[config.mk]
export PLATFORM = ihp-sg13g2
export DESIGN_NAME = aes_dec_controller
export DESIGN_NICKNAME = d
export VERILOG_FILES = /design/src/rtl/aes_dec_controller.sv
export SDC_FILE = /design/constraint.sdc
export NUM_CORES = 1
export LEC_CHECK = 0
export BUFFER_PORTS_ARGS = -buffer_cell sg13g2_buf_2
export CAP_MARGIN = 20
export CORE_AREA = 30 30 93 96
export DETAILED_ROUTE_END_ITERATION = 10
export DIE_AREA = 0 0 123 126
export SETUP_SLACK_MARGIN = 0.4
export SYNTH_ARGS = -nofsm -noshare
export SYNTH_HDL_FRONTEND = slang
export SYNTH_SLANG_ARGS = --single-unit
[constraint.sdc]
create_clock -name clock -period 1.9 [get_ports clock]
set_input_delay 0.38 -clock clock [delete_from_list [all_inputs] [get_ports clock]]
set_output_delay 0.38 -clock clock [all_outputs]
set_load 0.01 [all_outputs]
[src/rtl/aes_dec_controller.sv]
// Control FSM for the iterative AES-128 decryption datapath: sequences register enables,
// round-select flags and the round-counter decrement. Optional AES_DEC_ABORT_EN adds an abort input.
module aes_dec_controller (
  input  logic clock,
  input  logic reset,
  input  logic start,
  input  logic count_gt_0,
  input  logic count_eq_9,
`ifdef AES_DEC_ABORT_EN
  input  logic abort,
`endif
  output logic init,
  output logic isRound10,
  output logic isRound9,
  output logic dec_count,
  output logic en_round_out,
  output logic en_reg_inv_row_out,
  output logic en_reg_inv_sub_out,
  output logic en_reg_inv_col_out,
  output logic en_Dout,
  output logic busy,
  output logic done
);

  typedef enum logic [2:0] {
    IDLE = 3'd0,
    R10  = 3'd1,
    ROW  = 3'd2,
    SUB  = 3'd3,
    ADD  = 3'd4,
    COL  = 3'd5,
    OUT  = 3'd6,
    DONE = 3'd7
  } state_e;

  localparam int unsigned B_R10  = 8;
  localparam int unsigned B_DEC  = 7;
  localparam int unsigned B_RND  = 6;
  localparam int unsigned B_ROW  = 5;
  localparam int unsigned B_SUB  = 4;
  localparam int unsigned B_COL  = 3;
  localparam int unsigned B_DOUT = 2;
  localparam int unsigned B_BUSY = 1;
  localparam int unsigned B_DONE = 0;

  state_e     state_q;
  state_e     state_d;
  state_e     nxt_s;
  logic [8:0] moore_q;
  logic [8:0] moore_d;
  logic       abort_s;
  logic       abortable_s;

`ifdef AES_DEC_ABORT_EN
  assign abort_s = abort;
`else
  assign abort_s = 1'b0;
`endif

  // State-only outputs, registered one cycle ahead so they line up with state_q
  function automatic logic [8:0] decode_moore(input state_e s);
    logic [8:0] v;
    v = 9'b0;
    case (s)
      IDLE: v = 9'b0;
      R10: begin
        v[B_R10]  = 1'b1;
        v[B_DEC]  = 1'b1;
        v[B_RND]  = 1'b1;
        v[B_BUSY] = 1'b1;
      end
      ROW: begin
        v[B_ROW]  = 1'b1;
        v[B_BUSY] = 1'b1;
      end
      SUB: begin
        v[B_SUB]  = 1'b1;
        v[B_BUSY] = 1'b1;
      end
      ADD: begin
        v[B_DEC]  = 1'b1;
        v[B_RND]  = 1'b1;
        v[B_BUSY] = 1'b1;
      end
      COL: begin
        v[B_COL]  = 1'b1;
        v[B_BUSY] = 1'b1;
      end
      OUT: begin
        v[B_DOUT] = 1'b1;
        v[B_BUSY] = 1'b1;
      end
      DONE: begin
        v[B_BUSY] = 1'b1;
        v[B_DONE] = 1'b1;
      end
      default: v = 9'b0;
    endcase
    return v;
  endfunction

  // Next-state logic, with abort override for in-flight rounds
  always_comb begin
    nxt_s = state_q;
    case (state_q)
      IDLE: begin
        if (start) nxt_s = R10;
        else       nxt_s = IDLE;
      end
      R10: nxt_s = ROW;
      ROW: nxt_s = SUB;
      SUB: begin
        if (count_gt_0) nxt_s = ADD;
        else            nxt_s = OUT;
      end
      ADD:     nxt_s = COL;
      COL:     nxt_s = ROW;
      OUT:     nxt_s = DONE;
      DONE:    nxt_s = IDLE;
      default: nxt_s = IDLE;
    endcase
    abortable_s = (state_q != IDLE) && (state_q != DONE);
    state_d     = (abort_s && abortable_s) ? IDLE : nxt_s;
    moore_d     = decode_moore(state_d);
  end

  // State and state-decoded output registers
  always_ff @(posedge clock or posedge reset) begin
    if (reset) begin
      state_q <= IDLE;
      moore_q <= 9'b0;
    end else begin
      state_q <= state_d;
      moore_q <= moore_d;
    end
  end

  // init and isRound9 depend on live inputs; init is masked so reset silences it at once
  assign init               = start & (state_q == IDLE) & ~reset;
  assign isRound9           = (state_q == ROW) & count_eq_9;
  assign isRound10          = moore_q[B_R10];
  assign dec_count          = moore_q[B_DEC];
  assign en_round_out       = moore_q[B_RND];
  assign en_reg_inv_row_out = moore_q[B_ROW];
  assign en_reg_inv_sub_out = moore_q[B_SUB];
  assign en_reg_inv_col_out = moore_q[B_COL];
  assign en_Dout            = moore_q[B_DOUT] & ~abort_s;
  assign busy               = moore_q[B_BUSY];
  assign done               = moore_q[B_DONE];

endmodule
# ---- Word-level counts from Yosys, hierarchy flattened
# Index checks and enable logic that the tools add are counted.
# W data, S select, Z words.
dict set report classes {
  order_cmp 0
  n_eq_ne 14
  multipliers 0
  reduce_logical 5
  bitwise_logic 4
  n_shift 0
  muxes 11
  n_addsub 0
  div_mod_pow 0
}
# cell count
set ops {}
lappend ops {{$eq A3 B3 Y1 const B} 8}
lappend ops {{$pmux W3 S7} 1}
lappend ops {{$eq A3 B2 Y1 const B} 4}
lappend ops {{$mux W1} 7}
lappend ops {{$reduce_or A7 Y1} 1}
lappend ops {{$eq A3 B1 Y1 const B} 2}
lappend ops {{$logic_not A3 Y1} 2}
lappend ops {{$mux W2} 2}
lappend ops {{$reduce_or A2 Y1} 2}
lappend ops {{$and A1 B1 Y1} 3}
lappend ops {{$pmux W1 S2} 1}
lappend ops {{$not A1 Y1} 1}
dict set report word_totals {
  mem_count 0
  word_cells 36
  latchBits 0
  output_inout_bits 11
  ramBits 0
  romBits 0
  regBits 12
}

# ---- Logic depth before layout (Yosys ltp)
# Gate-level depths: netlist of the first run.
dict set report depth {
  word_depth 6
  depth_mapped 4
}

# ---- Least setup slack after synthesis of the first run
# OpenSTA, ideal clock, no wires.
dict set report synth_path {
  path_type {input-to-output}
  startpoint {input port reset}
  endpoint {output port init}
  t_arrival_ns 0.713
  stages 2
  path_slack_ns 0.807
  required_ns 1.520
  cell_sequence {inv_1 -> and2_1}
}
dict set report synth_between {
  elab_chain_len 2
}
# item line
set synth_lines {}
lappend synth_lines {{start: declaration} 5} ;# input logic reset,
lappend synth_lines {{$not A1 Y1} 139} ;# assign init = start & (state_q == IDLE) & ~reset;
lappend synth_lines {{$and A1 B1 Y1} 139}
lappend synth_lines {{end: declaration} 12} ;# output logic init,
# Every way passes these cells.

# ---- Worst setup path after layout of the first run
dict set report layout_path {
  startpoint {register state_q[0]}
  endpoint {output port init}
}
dict set report layout_between {
  elab_chain_len 3
}
# item line
set layout_lines {}
lappend layout_lines {{start: declaration} 46} ;# state_e state_q;
lappend layout_lines {{start signal: assignment} 133} ;# state_q <= state_d;
lappend layout_lines {{$logic_not A3 Y1} 139}
lappend layout_lines {{$and A1 B1 Y1 (2 in a row)} 139}
# Every way passes these cells.

==> results of run 1 <==
[cells in the final DEF, fill, tap and decap left out, drive strengths merged]
cell | netlist | routed
or2 | 1 | 1
o21ai | 1 | 1
nand2 | 1 | 1
nand2b | 1 | 1
inv | 3 | 4
nor3 | 3 | 3
nor2b | 1 | 1
and3 | 1 | 1
a21oi | 2 | 2
a22oi | 2 | 2
dfrbpq | 11 | 11
and2 | 4 | 4
buf | 2 | 20
nor2 | 3 | 3
[layout make-up]
| class | instances | share of cell area [%] |
|---|---|---|
| sequential | 11 | 58.3 |
| multi-input combinational | 20 | 20.0 |
| timing repair buffer | 17 | 16.3 |
| clock buffer | 3 | 2.95 |
| inverter | 3 | 1.77 |
| clock inverter | 1 | 0.589 |
[state kept, by name, summed over array words and instances (netlist names)]
register	count
moore_q	8
state_q	3
[worst paths after layout]
path,endpoint,slack (ns),cells past startpoint
min,moore_q[4],0.29,1
max,init,0.66,4
max reg2reg,moore_q[7],1.23,3
max in group asynchronous,state_q[2],1.13,3
min in group asynchronous,moore_q[1],0.51,2
min reg2reg,moore_q[4],0.29,1
[through the flow]
step | power, mW | setup slack, ns
6_report | 0.712 | 0.662
3_3_place_gp | 0.644 | 0.768
5_1_grt | 0.751 | 0.581
2_1_floorplan | 0.570 | 0.807
4_1_cts | 0.722 | 0.649
3_5_place_dp | 0.649 | 0.766
[power by group through the flow]
stage	Combinational [mW]	Sequential (mW)	Clock, mW
floorplan	0.0960	0.474	0
global placement	0.176	0.468	0
detailed placement	0.180	0.468	0
CTS	0.181	0.463	0.0786
global route	0.198	0.469	0.0846
finish	0.174	0.462	0.0758
[worst max-delay path, delay by kind of cell, from the launching register on]
family | cells | cell delay, ns
flops | 1 | 0.25
simple gates | 3 | 0.37
buf+inv | 1 | 0.08
[routing by layer]
metal / routed length (um) / track usage, % / up-vias
Metal1: - / - / 164
Metal2: 673 / 3.20 / 123
Metal3: 761 / 2.36 / 2
Metal4: 5 / 0 / 0
Metal5: 0 / 0 / -
[cells by family after synthesis]
family | synth area share [%]
flip-flops | 70.7
buffers and inverters | 5.00
AND/OR/NAND/NOR | 17.9
AO/OA/AOI/OAI | 6.42
==> impl_results.md, run 1 <==
* Status: finished clean
* Yosys warns at 1
* Synth Instances at 36
* DRT Pass-1 Iters at 3
* MaxCap Viol Count at 0
* CORE AREA at 0.00401 mm^2
* Final Core Density at 23.0%
* H-tree depth at 1
* Endpoint class of the critical path: primary output
* Pwr/cell area at 771 mW/mm^2
* Logic pwr share at 24.4%
* Design area at 924 um^2
* Iter 0 DRT Violations at 8
* Hold Crit Class: reg2reg
* Final non-filler cell total at 55
* Syn avg cell area at 21.2 um^2
* Count leader, synth: dfrbpq_1
* DR WL/cell at 26.2 um
* Syn nets at 41
* Worst path max stage delay at 0.25 ns
* Final #Nets at 61
* Detailed Route WL at 1440 um
* Ports at 16
* Sequential area share after synthesis at 70.7%
* Vias in the first global route at 300
* Setup violators final at 0
* Placed cells at 51
* Clock-pin slew on the worst setup and hold paths at 0.06 ns
* Crit-path max FO at 8
* Worst vdd ir at 1.10 mV
* Post-CTS setup buffer count at 0
* Final hold slack at 0.285 ns
* Critical-path top delay cell: dfrbpq_1
* Area of placed instances at 891 um^2
* CP arrival at 0.86 ns
* Unrepaired setup endpoints after global routing: false
* Internal power consumption at 0.544 mW
* Diodes inserted at 0
* Num CTS Buffers at 3
* Height of the chip at 126 um
* Worst Tran Pin Value at 0.187 ns
* Area Growth Syn to Fin at 21.2%
* Prevailing post-synth register cell: dfrbpq_1
* Antenna violations before repair at 0
* Starting Density at 19.0%
* Register Area at 539 um^2
* DRT antenna net count at 0
* Synth top cells by count: dfrbpq_1, and2_1, inv_1, nor3_1
* Worst r2r src: state_q[0]
* GRT Residual Overflow at 0
* Hold Fails Final Rpt at 0
* GRT Total Usage at 1.37%
* Multi-input gate area at 185 um^2
* Yosys reg bits at 11
* Die X at 123 um
* Largest net degree at the start of global routing at 9
* Hold path start: state_q[2]
* Yosys top cell by area: dfrbpq_1
* CTS tree: built
* IO Port Bufs at 15
* First-pass GRT wire length at 2020 um
* CP startpoint kind: flip-flop
* Clock Sink Count at 11
* Cell chain of the critical path: nor2_2 -> and3_1 -> and2_1 -> buf_2
* Fin crit period at 1.24 ns
* Final Max Tran Viols at 0
* # Taps at 0
* Setup_tns at 0 ns
* Mapped Area at 762 um^2
* Switching pwr at 0.168 mW
* Dpl hpwl at 1220 um
* Drt drc at 0
* Clock latency reported for the late side of the worst-skew pair at 0.16 ns
* Post-synth top area share at 70.7%
* Switching Share at 23.6%
* Worst setup startpoint: state_q[0]
* Leakage at 195 nW
* Clock power frac at 10.6%
* Max-fanout violation count at 0
* Die area at 0.0155 mm^2
* Share of cells above drive strength 1 at 34.5%
* Final GP Congestion at 0.490
* Synth top area cells: dfrbpq_1, and2_1, nor3_1
* Clk root buf: buf_2
* Row cnt at 17
* Critical path data required time at 1.52 ns
* Vias/cell at 5.25
* Setup Skew at 0.000237 ns
* F_max at 0.807 GHz
* Crit Path Category: reg2out
* Final cycle utilization of the critical path at 65.2%
* Clock tree buffer depth at 2
* Fillcell total at 286
* Distinct cells, synth at 16
* Sequential share of power at 64.9%
* CTS Hold Bufs at 0
* Slew margin rel. at 92.6%
* Via count at 289
* Post-CTS sizing at 0
(Power assumes the default switching activity.)
==> run 2: changes to the inputs <==
==> constraint.sdc (replaced) <==
create_clock -name clock -period 1.3 [get_ports clock]
set_input_delay 0.26 -clock clock [delete_from_list [all_inputs] [get_ports clock]]
set_output_delay 0.26 -clock clock [all_outputs]
set_load 0.01 [all_outputs]
==> run 2 against run 1 <==
Against the previous run: combinational power is 80% higher; sequential cell count did not move; first-iteration DRC count increased by 13%; clock power rose by 52%; setup slack got worse by 0.35 ns; clock-buffer cell count unchanged; power increased by 54%; routed wire length is 13% higher; critical endpoint unchanged.
==> impl_results.md, run 2 (synthesis results as in run 1) <==
* Detailed Route WL at 1620 um (+13%)
* Crit path capture: init
* CORE AREA at 0.00401 mm^2 (unchanged)
* GRT Residual Overflow at 0 (unchanged)
* DRT Pass-1 Iters at 4 (+1)
* Multi-input gate area at 192 um^2 (+3.9%)
* Clk root buf: buf_2
* Worst vdd ir at 2.61 mV (+140%)
* Row cnt at 17 (unchanged)
* Max reg flops at 8 (unchanged)
* Clock Sink Count at 11 (unchanged)
* Final cycle utilization of the critical path at 76.2%
* Dpl hpwl at 1260 um (+3.5%)
* Clock-pin slew on the worst setup and hold paths at 0.06 ns (about the same)
* DR WL/cell at 26.1 um (-0.20%)
* Final hold slack at 0.228 ns (-0.0573 ns)
* Clock latency reported for the late side of the worst-skew pair at 0.16 ns (about the same)
* Flop2flop setup slack at 0.52 ns (-0.71 ns)
* Setup Slack @ Placement at 0.364 ns (-0.402 ns)
* Vias/cell at 5.26 (about the same)
* Slew margin rel. at 91.8% (-0.80 points)
* Critical path data required time at 1.04 ns (-0.48 ns)
* Commonest non-fill, non-tap cell in the layout: buf_2
* GRT Total Usage at 1.51% (+0.14 points)
* F_max at 1.01 GHz
* Hold Fails Final Rpt at 0 (unchanged)
* Fin crit period at 0.991 ns
* Endpoint class of the critical path: primary output
* MaxCap Viol Count at 0 (unchanged)
* # Taps at 0 (unchanged)
* Final Core Density at 24.6% (+1.5 points)
* R2R Path End: moore_q[7]
* CTS tree: built
* Largest net degree at the start of global routing at 9 (unchanged)
* Final Max Tran Viols at 0 (unchanged)
* Setup Skew at 0.00424 ns (+0.00401 ns)
* Final Worst Setup Slack at 0.309 ns (-0.353 ns)
* Num CTS Buffers at 3 (unchanged)
* Hold Crit Class: in2reg
* Total Power at 1.10 mW (+54%)
* CP startpoint kind: flip-flop
* Share of cells above drive strength 1 at 35.5% (+0.94 points)
* Worst path max stage delay at 0.21 ns (-0.04 ns)
* First-pass GRT wire length at 2330 um (+15%)
* Crit-path max FO at 3 (-5)
* Status: finished clean
* Fillcell total at 289 (+1.0%)
* Die X at 123 um (unchanged)
* Starting Density at 19.0% (unchanged)
* Largest registers: moore_q: 8 flops, state_q: 3 flops
* Largest Register: moore_q
* Leakage at 192 nW (-1.5%)
* Worst setup startpoint: state_q[1]
* Diodes inserted at 0 (unchanged)
* Final GP Congestion at 0.488 (-0.37%)
* Drt drc at 0 (unchanged)
* Critical-path top delay cell: dfrbpq_2
* Setup_tns at 0 ns (unchanged)
* Highest-count cells in the layout ignoring fill and taps: buf_2, dfrbpq_1, buf_1
* Ports at 16 (unchanged)
* IO Port Bufs at 15 (unchanged)
* R2R depth at 5 (+2)
* DRT antenna net count at 0 (unchanged)
* Pwr/cell area at 1120 mW/mm^2 (+45%)
* Iter 0 DRT Violations at 9 (+1)
* Vias in the first global route at 342 (+14%)
* Height of the chip at 126 um (unchanged)
* Worst r2r src: state_q[0]
* Register Area at 543 um^2 (+0.67%)
* Max-fanout violation count at 0 (unchanged)
* Antenna violations before repair at 0 (unchanged)
* Crit Path Category: reg2out
* Cell chain of the critical path: nor2_2 -> and3_1 -> and2_1 -> buf_2
* CP arrival at 0.73 ns (-0.13 ns)
* Die area at 0.0155 mm^2 (unchanged)
* Unrepaired setup endpoints after global routing: true
* H-tree depth at 1 (unchanged)
* Clock tree buffer depth at 2 (unchanged)
* Area Growth Syn to Fin at 29.3%
* Setup violators final at 0 (unchanged)
* Via count at 326 (+13%)
* Worst Tran Pin Value at 0.207 ns (+0.0200 ns)
* Final #Nets at 68 (+11%)
-- run 2: cell types whose count changed in the layout (fill, tap and decap cells not counted) --
cell,previous run,this run
dfrbpq_1,11,9
dfrbpq_2,0,2
buf_1,2,9
nor3_1,3,2
nor3_2,0,1
-- run 2: worst min path at each step --
stage | slack, ns | startpoint | end | cells after the start
floorplan | 0.27 | state_q[1] | moore_q[5] | 1
global placement | 0.27 | state_q[2] | moore_q[4] | 1
detailed placement | 0.27 | state_q[2] | moore_q[4] | 1
CTS | 0.22 | count_gt_0 | moore_q[2] | 2
global route | 0.21 | count_gt_0 | moore_q[2] | 2
finish | 0.23 | count_gt_0 | moore_q[2] | 2
-- run 2: what timing repair did --
action	CTS	global route
gates cloned	0	0
resized for setup	3	0
setup buffers	5	2
endpoints found under the setup margin	2	2
hold buffers	0	0
pin swaps	4	1
-- run 2: layout make-up --
cell class / count / area share [%]
sequential: 11 / 55.1
clock buffer: 3 / 2.76
timing repair buffer: 24 / 20.4
multi-input combinational: 20 / 19.5
inverter: 3 / 1.66
clock inverter: 1 / 0.552
-- run 2: routing by layer --
layer,routed length [um],share of wire [%],GRT usage [%],vias to the layer above
Metal1,-,-,-,177
Metal2,816,50,3.91,137
Metal3,754,47,2.32,12
Metal4,48,3.0,0,0
Metal5,0,0,0,-
-- run 2: worst max-delay path: cells and delay by family (launching register included) --
family,cells,cell delay [ns]
and+or+nand+nor,3,0.27
DFF,1,0.21
buffers and inverters,1,0.08
-- run 2: power breakdown --
part | internal, mW | switching [mW]
Combinational | 0.146 | 0.167
Clock | 0.0483 | 0.0661
Sequential | 0.635 | 0.0360
-- run 2: through the flow --
step / std cells / area, um^2
after global routing: 62 / 985
after floorplan: 36 / 762
final: 62 / 985
after CTS: 60 / 971
after detailed placement: 51 / 891
after global placement: 51 / 891
==> run 3: changes to the inputs <==
==> constraint.sdc (replaced) <==
create_clock -name clock -period 0.8 [get_ports clock]
set_input_delay 0.16 -clock clock [delete_from_list [all_inputs] [get_ports clock]]
set_output_delay 0.16 -clock clock [all_outputs]
set_load 0.01 [all_outputs]
==> run 3 against run 2 <==
Against the previous run: the run now ends with setup timing unresolved; clock power grew 58%; cell area grew 10%; register-to-register slack lost 0.45 ns; critical endpoint unchanged; highest routed layer unchanged; hold slack lost 0.098 ns.
==> impl_results.md, run 3 (synthesis results as in run 1) <==
* Highest-count cells in the layout ignoring fill and taps: buf_2, dfrbpq_1, buf_1
* Final Max Tran Viols at 0 (unchanged)
* Setup_tns at -0.118 ns (-0.118 ns)
* Max reg flops at 8 (unchanged)
* Metal2 Wirelength at 758 um (-7.1%)
* Height of the chip at 126 um (unchanged)
* DRT antenna net count at 0 (unchanged)
* Setup Skew at 0.00143 ns (-0.00281 ns)
* Detailed Route WL at 1630 um (+0.62%)
* Critical-path top delay cell: dfrbpq_2
* Clk root buf: buf_2
* F_max at 1.14 GHz
* First-pass GRT wire length at 2410 um (+3.4%)
* Commonest non-fill, non-tap cell in the layout: buf_2
* Fillcell total at 285 (-1.4%)
* Critical path data required time at 0.64 ns (-0.40 ns)
* GRT Residual Overflow at 0 (unchanged)
* Pwr/cell area at 1840 mW/mm^2 (+65%)
* Slew margin rel. at 95.6% (+3.9 points)
* Diodes inserted at 0 (unchanged)
* Via count at 329 (+0.92%)
* Clock Sink Count at 11 (unchanged)
* Row cnt at 17 (unchanged)
* Worst vdd ir at 7.02 mV (+170%)
* CP arrival at 0.72 ns (about the same)
* Largest Register: moore_q
* Fin crit period at 0.880 ns
* Num CTS Buffers at 3 (unchanged)
* Starting Density at 19.0% (unchanged)
* Share of cells above drive strength 1 at 58.1% (+23 points)
* Final GP Congestion at 0.496 (+1.7%)
* Iter 0 DRT Violations at 14 (+5)
* Vias/cell at 5.31 (+0.92%)
* DRT Pass-1 Iters at 4 (unchanged)
* Leakage at 188 nW (-2.2%)
* Dpl hpwl at 1270 um (+1.2%)
* Clock tree buffer depth at 2 (unchanged)
* IO Port Bufs at 15 (unchanged)
* CTS tree: built
* Worst path max stage delay at 0.21 ns (about the same)
* Crit-path max FO at 3 (unchanged)
* Endpoint class of the critical path: primary output
* Final #Nets at 68 (unchanged)
* H-tree depth at 1 (unchanged)
* Die X at 123 um (unchanged)
* Setup violators final at 2 (+2)
* Ports at 16 (unchanged)
* Final cycle utilization of the critical path at 110%
* Hold Crit Class: in2reg
* Crit Path Category: reg2out
* Clock-pin slew on the worst setup and hold paths at 0.06 ns (about the same)
* DR WL/cell at 26.3 um (+0.62%)
* Largest net degree at the start of global routing at 9 (unchanged)
* Area Growth Syn to Fin at 42.4%
* Worst Tran Pin Value at 0.109 ns (-0.0976 ns)
* Clock latency reported for the late side of the worst-skew pair at 0.16 ns (about the same)
* WL Metal3 at 824 um (+9.3%)
* Final non-filler cell total at 62 (unchanged)
* CTS Hold Bufs at 0 (unchanged)
* Cell chain of the critical path: nor2_2 -> and3_1 -> and2_1 -> buf_2
* Total Power at 2.00 mW (+82%)
* Unrepaired setup endpoints after global routing: true
* Antenna violations before repair at 0 (unchanged)
* Max-fanout violation count at 0 (unchanged)
* CORE AREA at 0.00401 mm^2 (unchanged)
* Vias in the first global route at 356 (+4.1%)
* Die area at 0.0155 mm^2 (unchanged)
* MaxCap Viol Count at 0 (unchanged)
* Largest registers: moore_q: 8 flops, state_q: 3 flops
* CP startpoint kind: flip-flop
* Placed cells at 53 (+3.9%)
* Final Worst Setup Slack at -0.0795 ns (-0.388 ns)
* GRT Total Usage at 1.55% (+0.039 points)
* Hold Fails Final Rpt at 0 (unchanged)
* Metal4 wire len at 47 um (-2.1%)
* # Taps at 0 (unchanged)
* Drt drc at 0 (unchanged)
* Failing checks: setup timing
* Final hold slack at 0.130 ns (-0.0981 ns)
* Status: finished with violations
run 3: power by group:
part	internal [mW]	switching [mW]
Sequential	1.04	0.0770
Combinational	0.390	0.310
Clock	0.0784	0.103
run 3: routing by layer:
| metal | global-route usage [%] | share of wire, % |
|---|---|---|
| Metal5 | 0 | 0 |
| Metal4 | 0 | 2.9 |
| Metal3 | 2.57 | 51 |
| Metal2 | 3.76 | 47 |
run 3: cell type report:
type	instances	area, um^2	area share (%)
sequential	11	546	50.3
clock inverter	1	5.44	0.502
clock buffer	3	27.2	2.51
timing repair buffer	24	267	24.6
multi-input combinational	20	214	19.7
inverter	3	25.4	2.34
run 3: final timing paths:
path	start	to	slack, ns	cells past startpoint
max	state_q[0]	init	-0.08	4
min	count_gt_0	moore_q[2]	0.13	2
max reg2reg	state_q[0]	moore_q[7]	0.07	5
min reg2reg	state_q[0]	moore_q[4]	0.29	1
max in group asynchronous	reset	moore_q[0]	0.42	3
min in group asynchronous	reset	state_q[1]	0.21	2
run 3: worst max-delay path: cells and delay by family (launching register included):
kind	cells	cell delay, ns
buffers and inverters	1	0.08
flip-flops	1	0.21
AND/OR/NAND/NOR	3	0.27
run 3: repair_timing:
item / CTS / global route
setup buffers: 3 / 2
resized for setup: 12 / 4
setup endpoints to repair: 29 / 22
pin swaps: 4 / 3
run 3: through the flow:
stage / util (%) / instance area, um^2 / setup slack [ns]
floorplan: - / 789 / 0.121
global placement: 23.0 / 922 / 0.0618
detailed placement: 23.0 / 922 / 0.0415
CTS: 26.2 / 1050 / -0.0851
global route: 27.1 / 1090 / -0.131
finish: 27.1 / 1090 / -0.0795
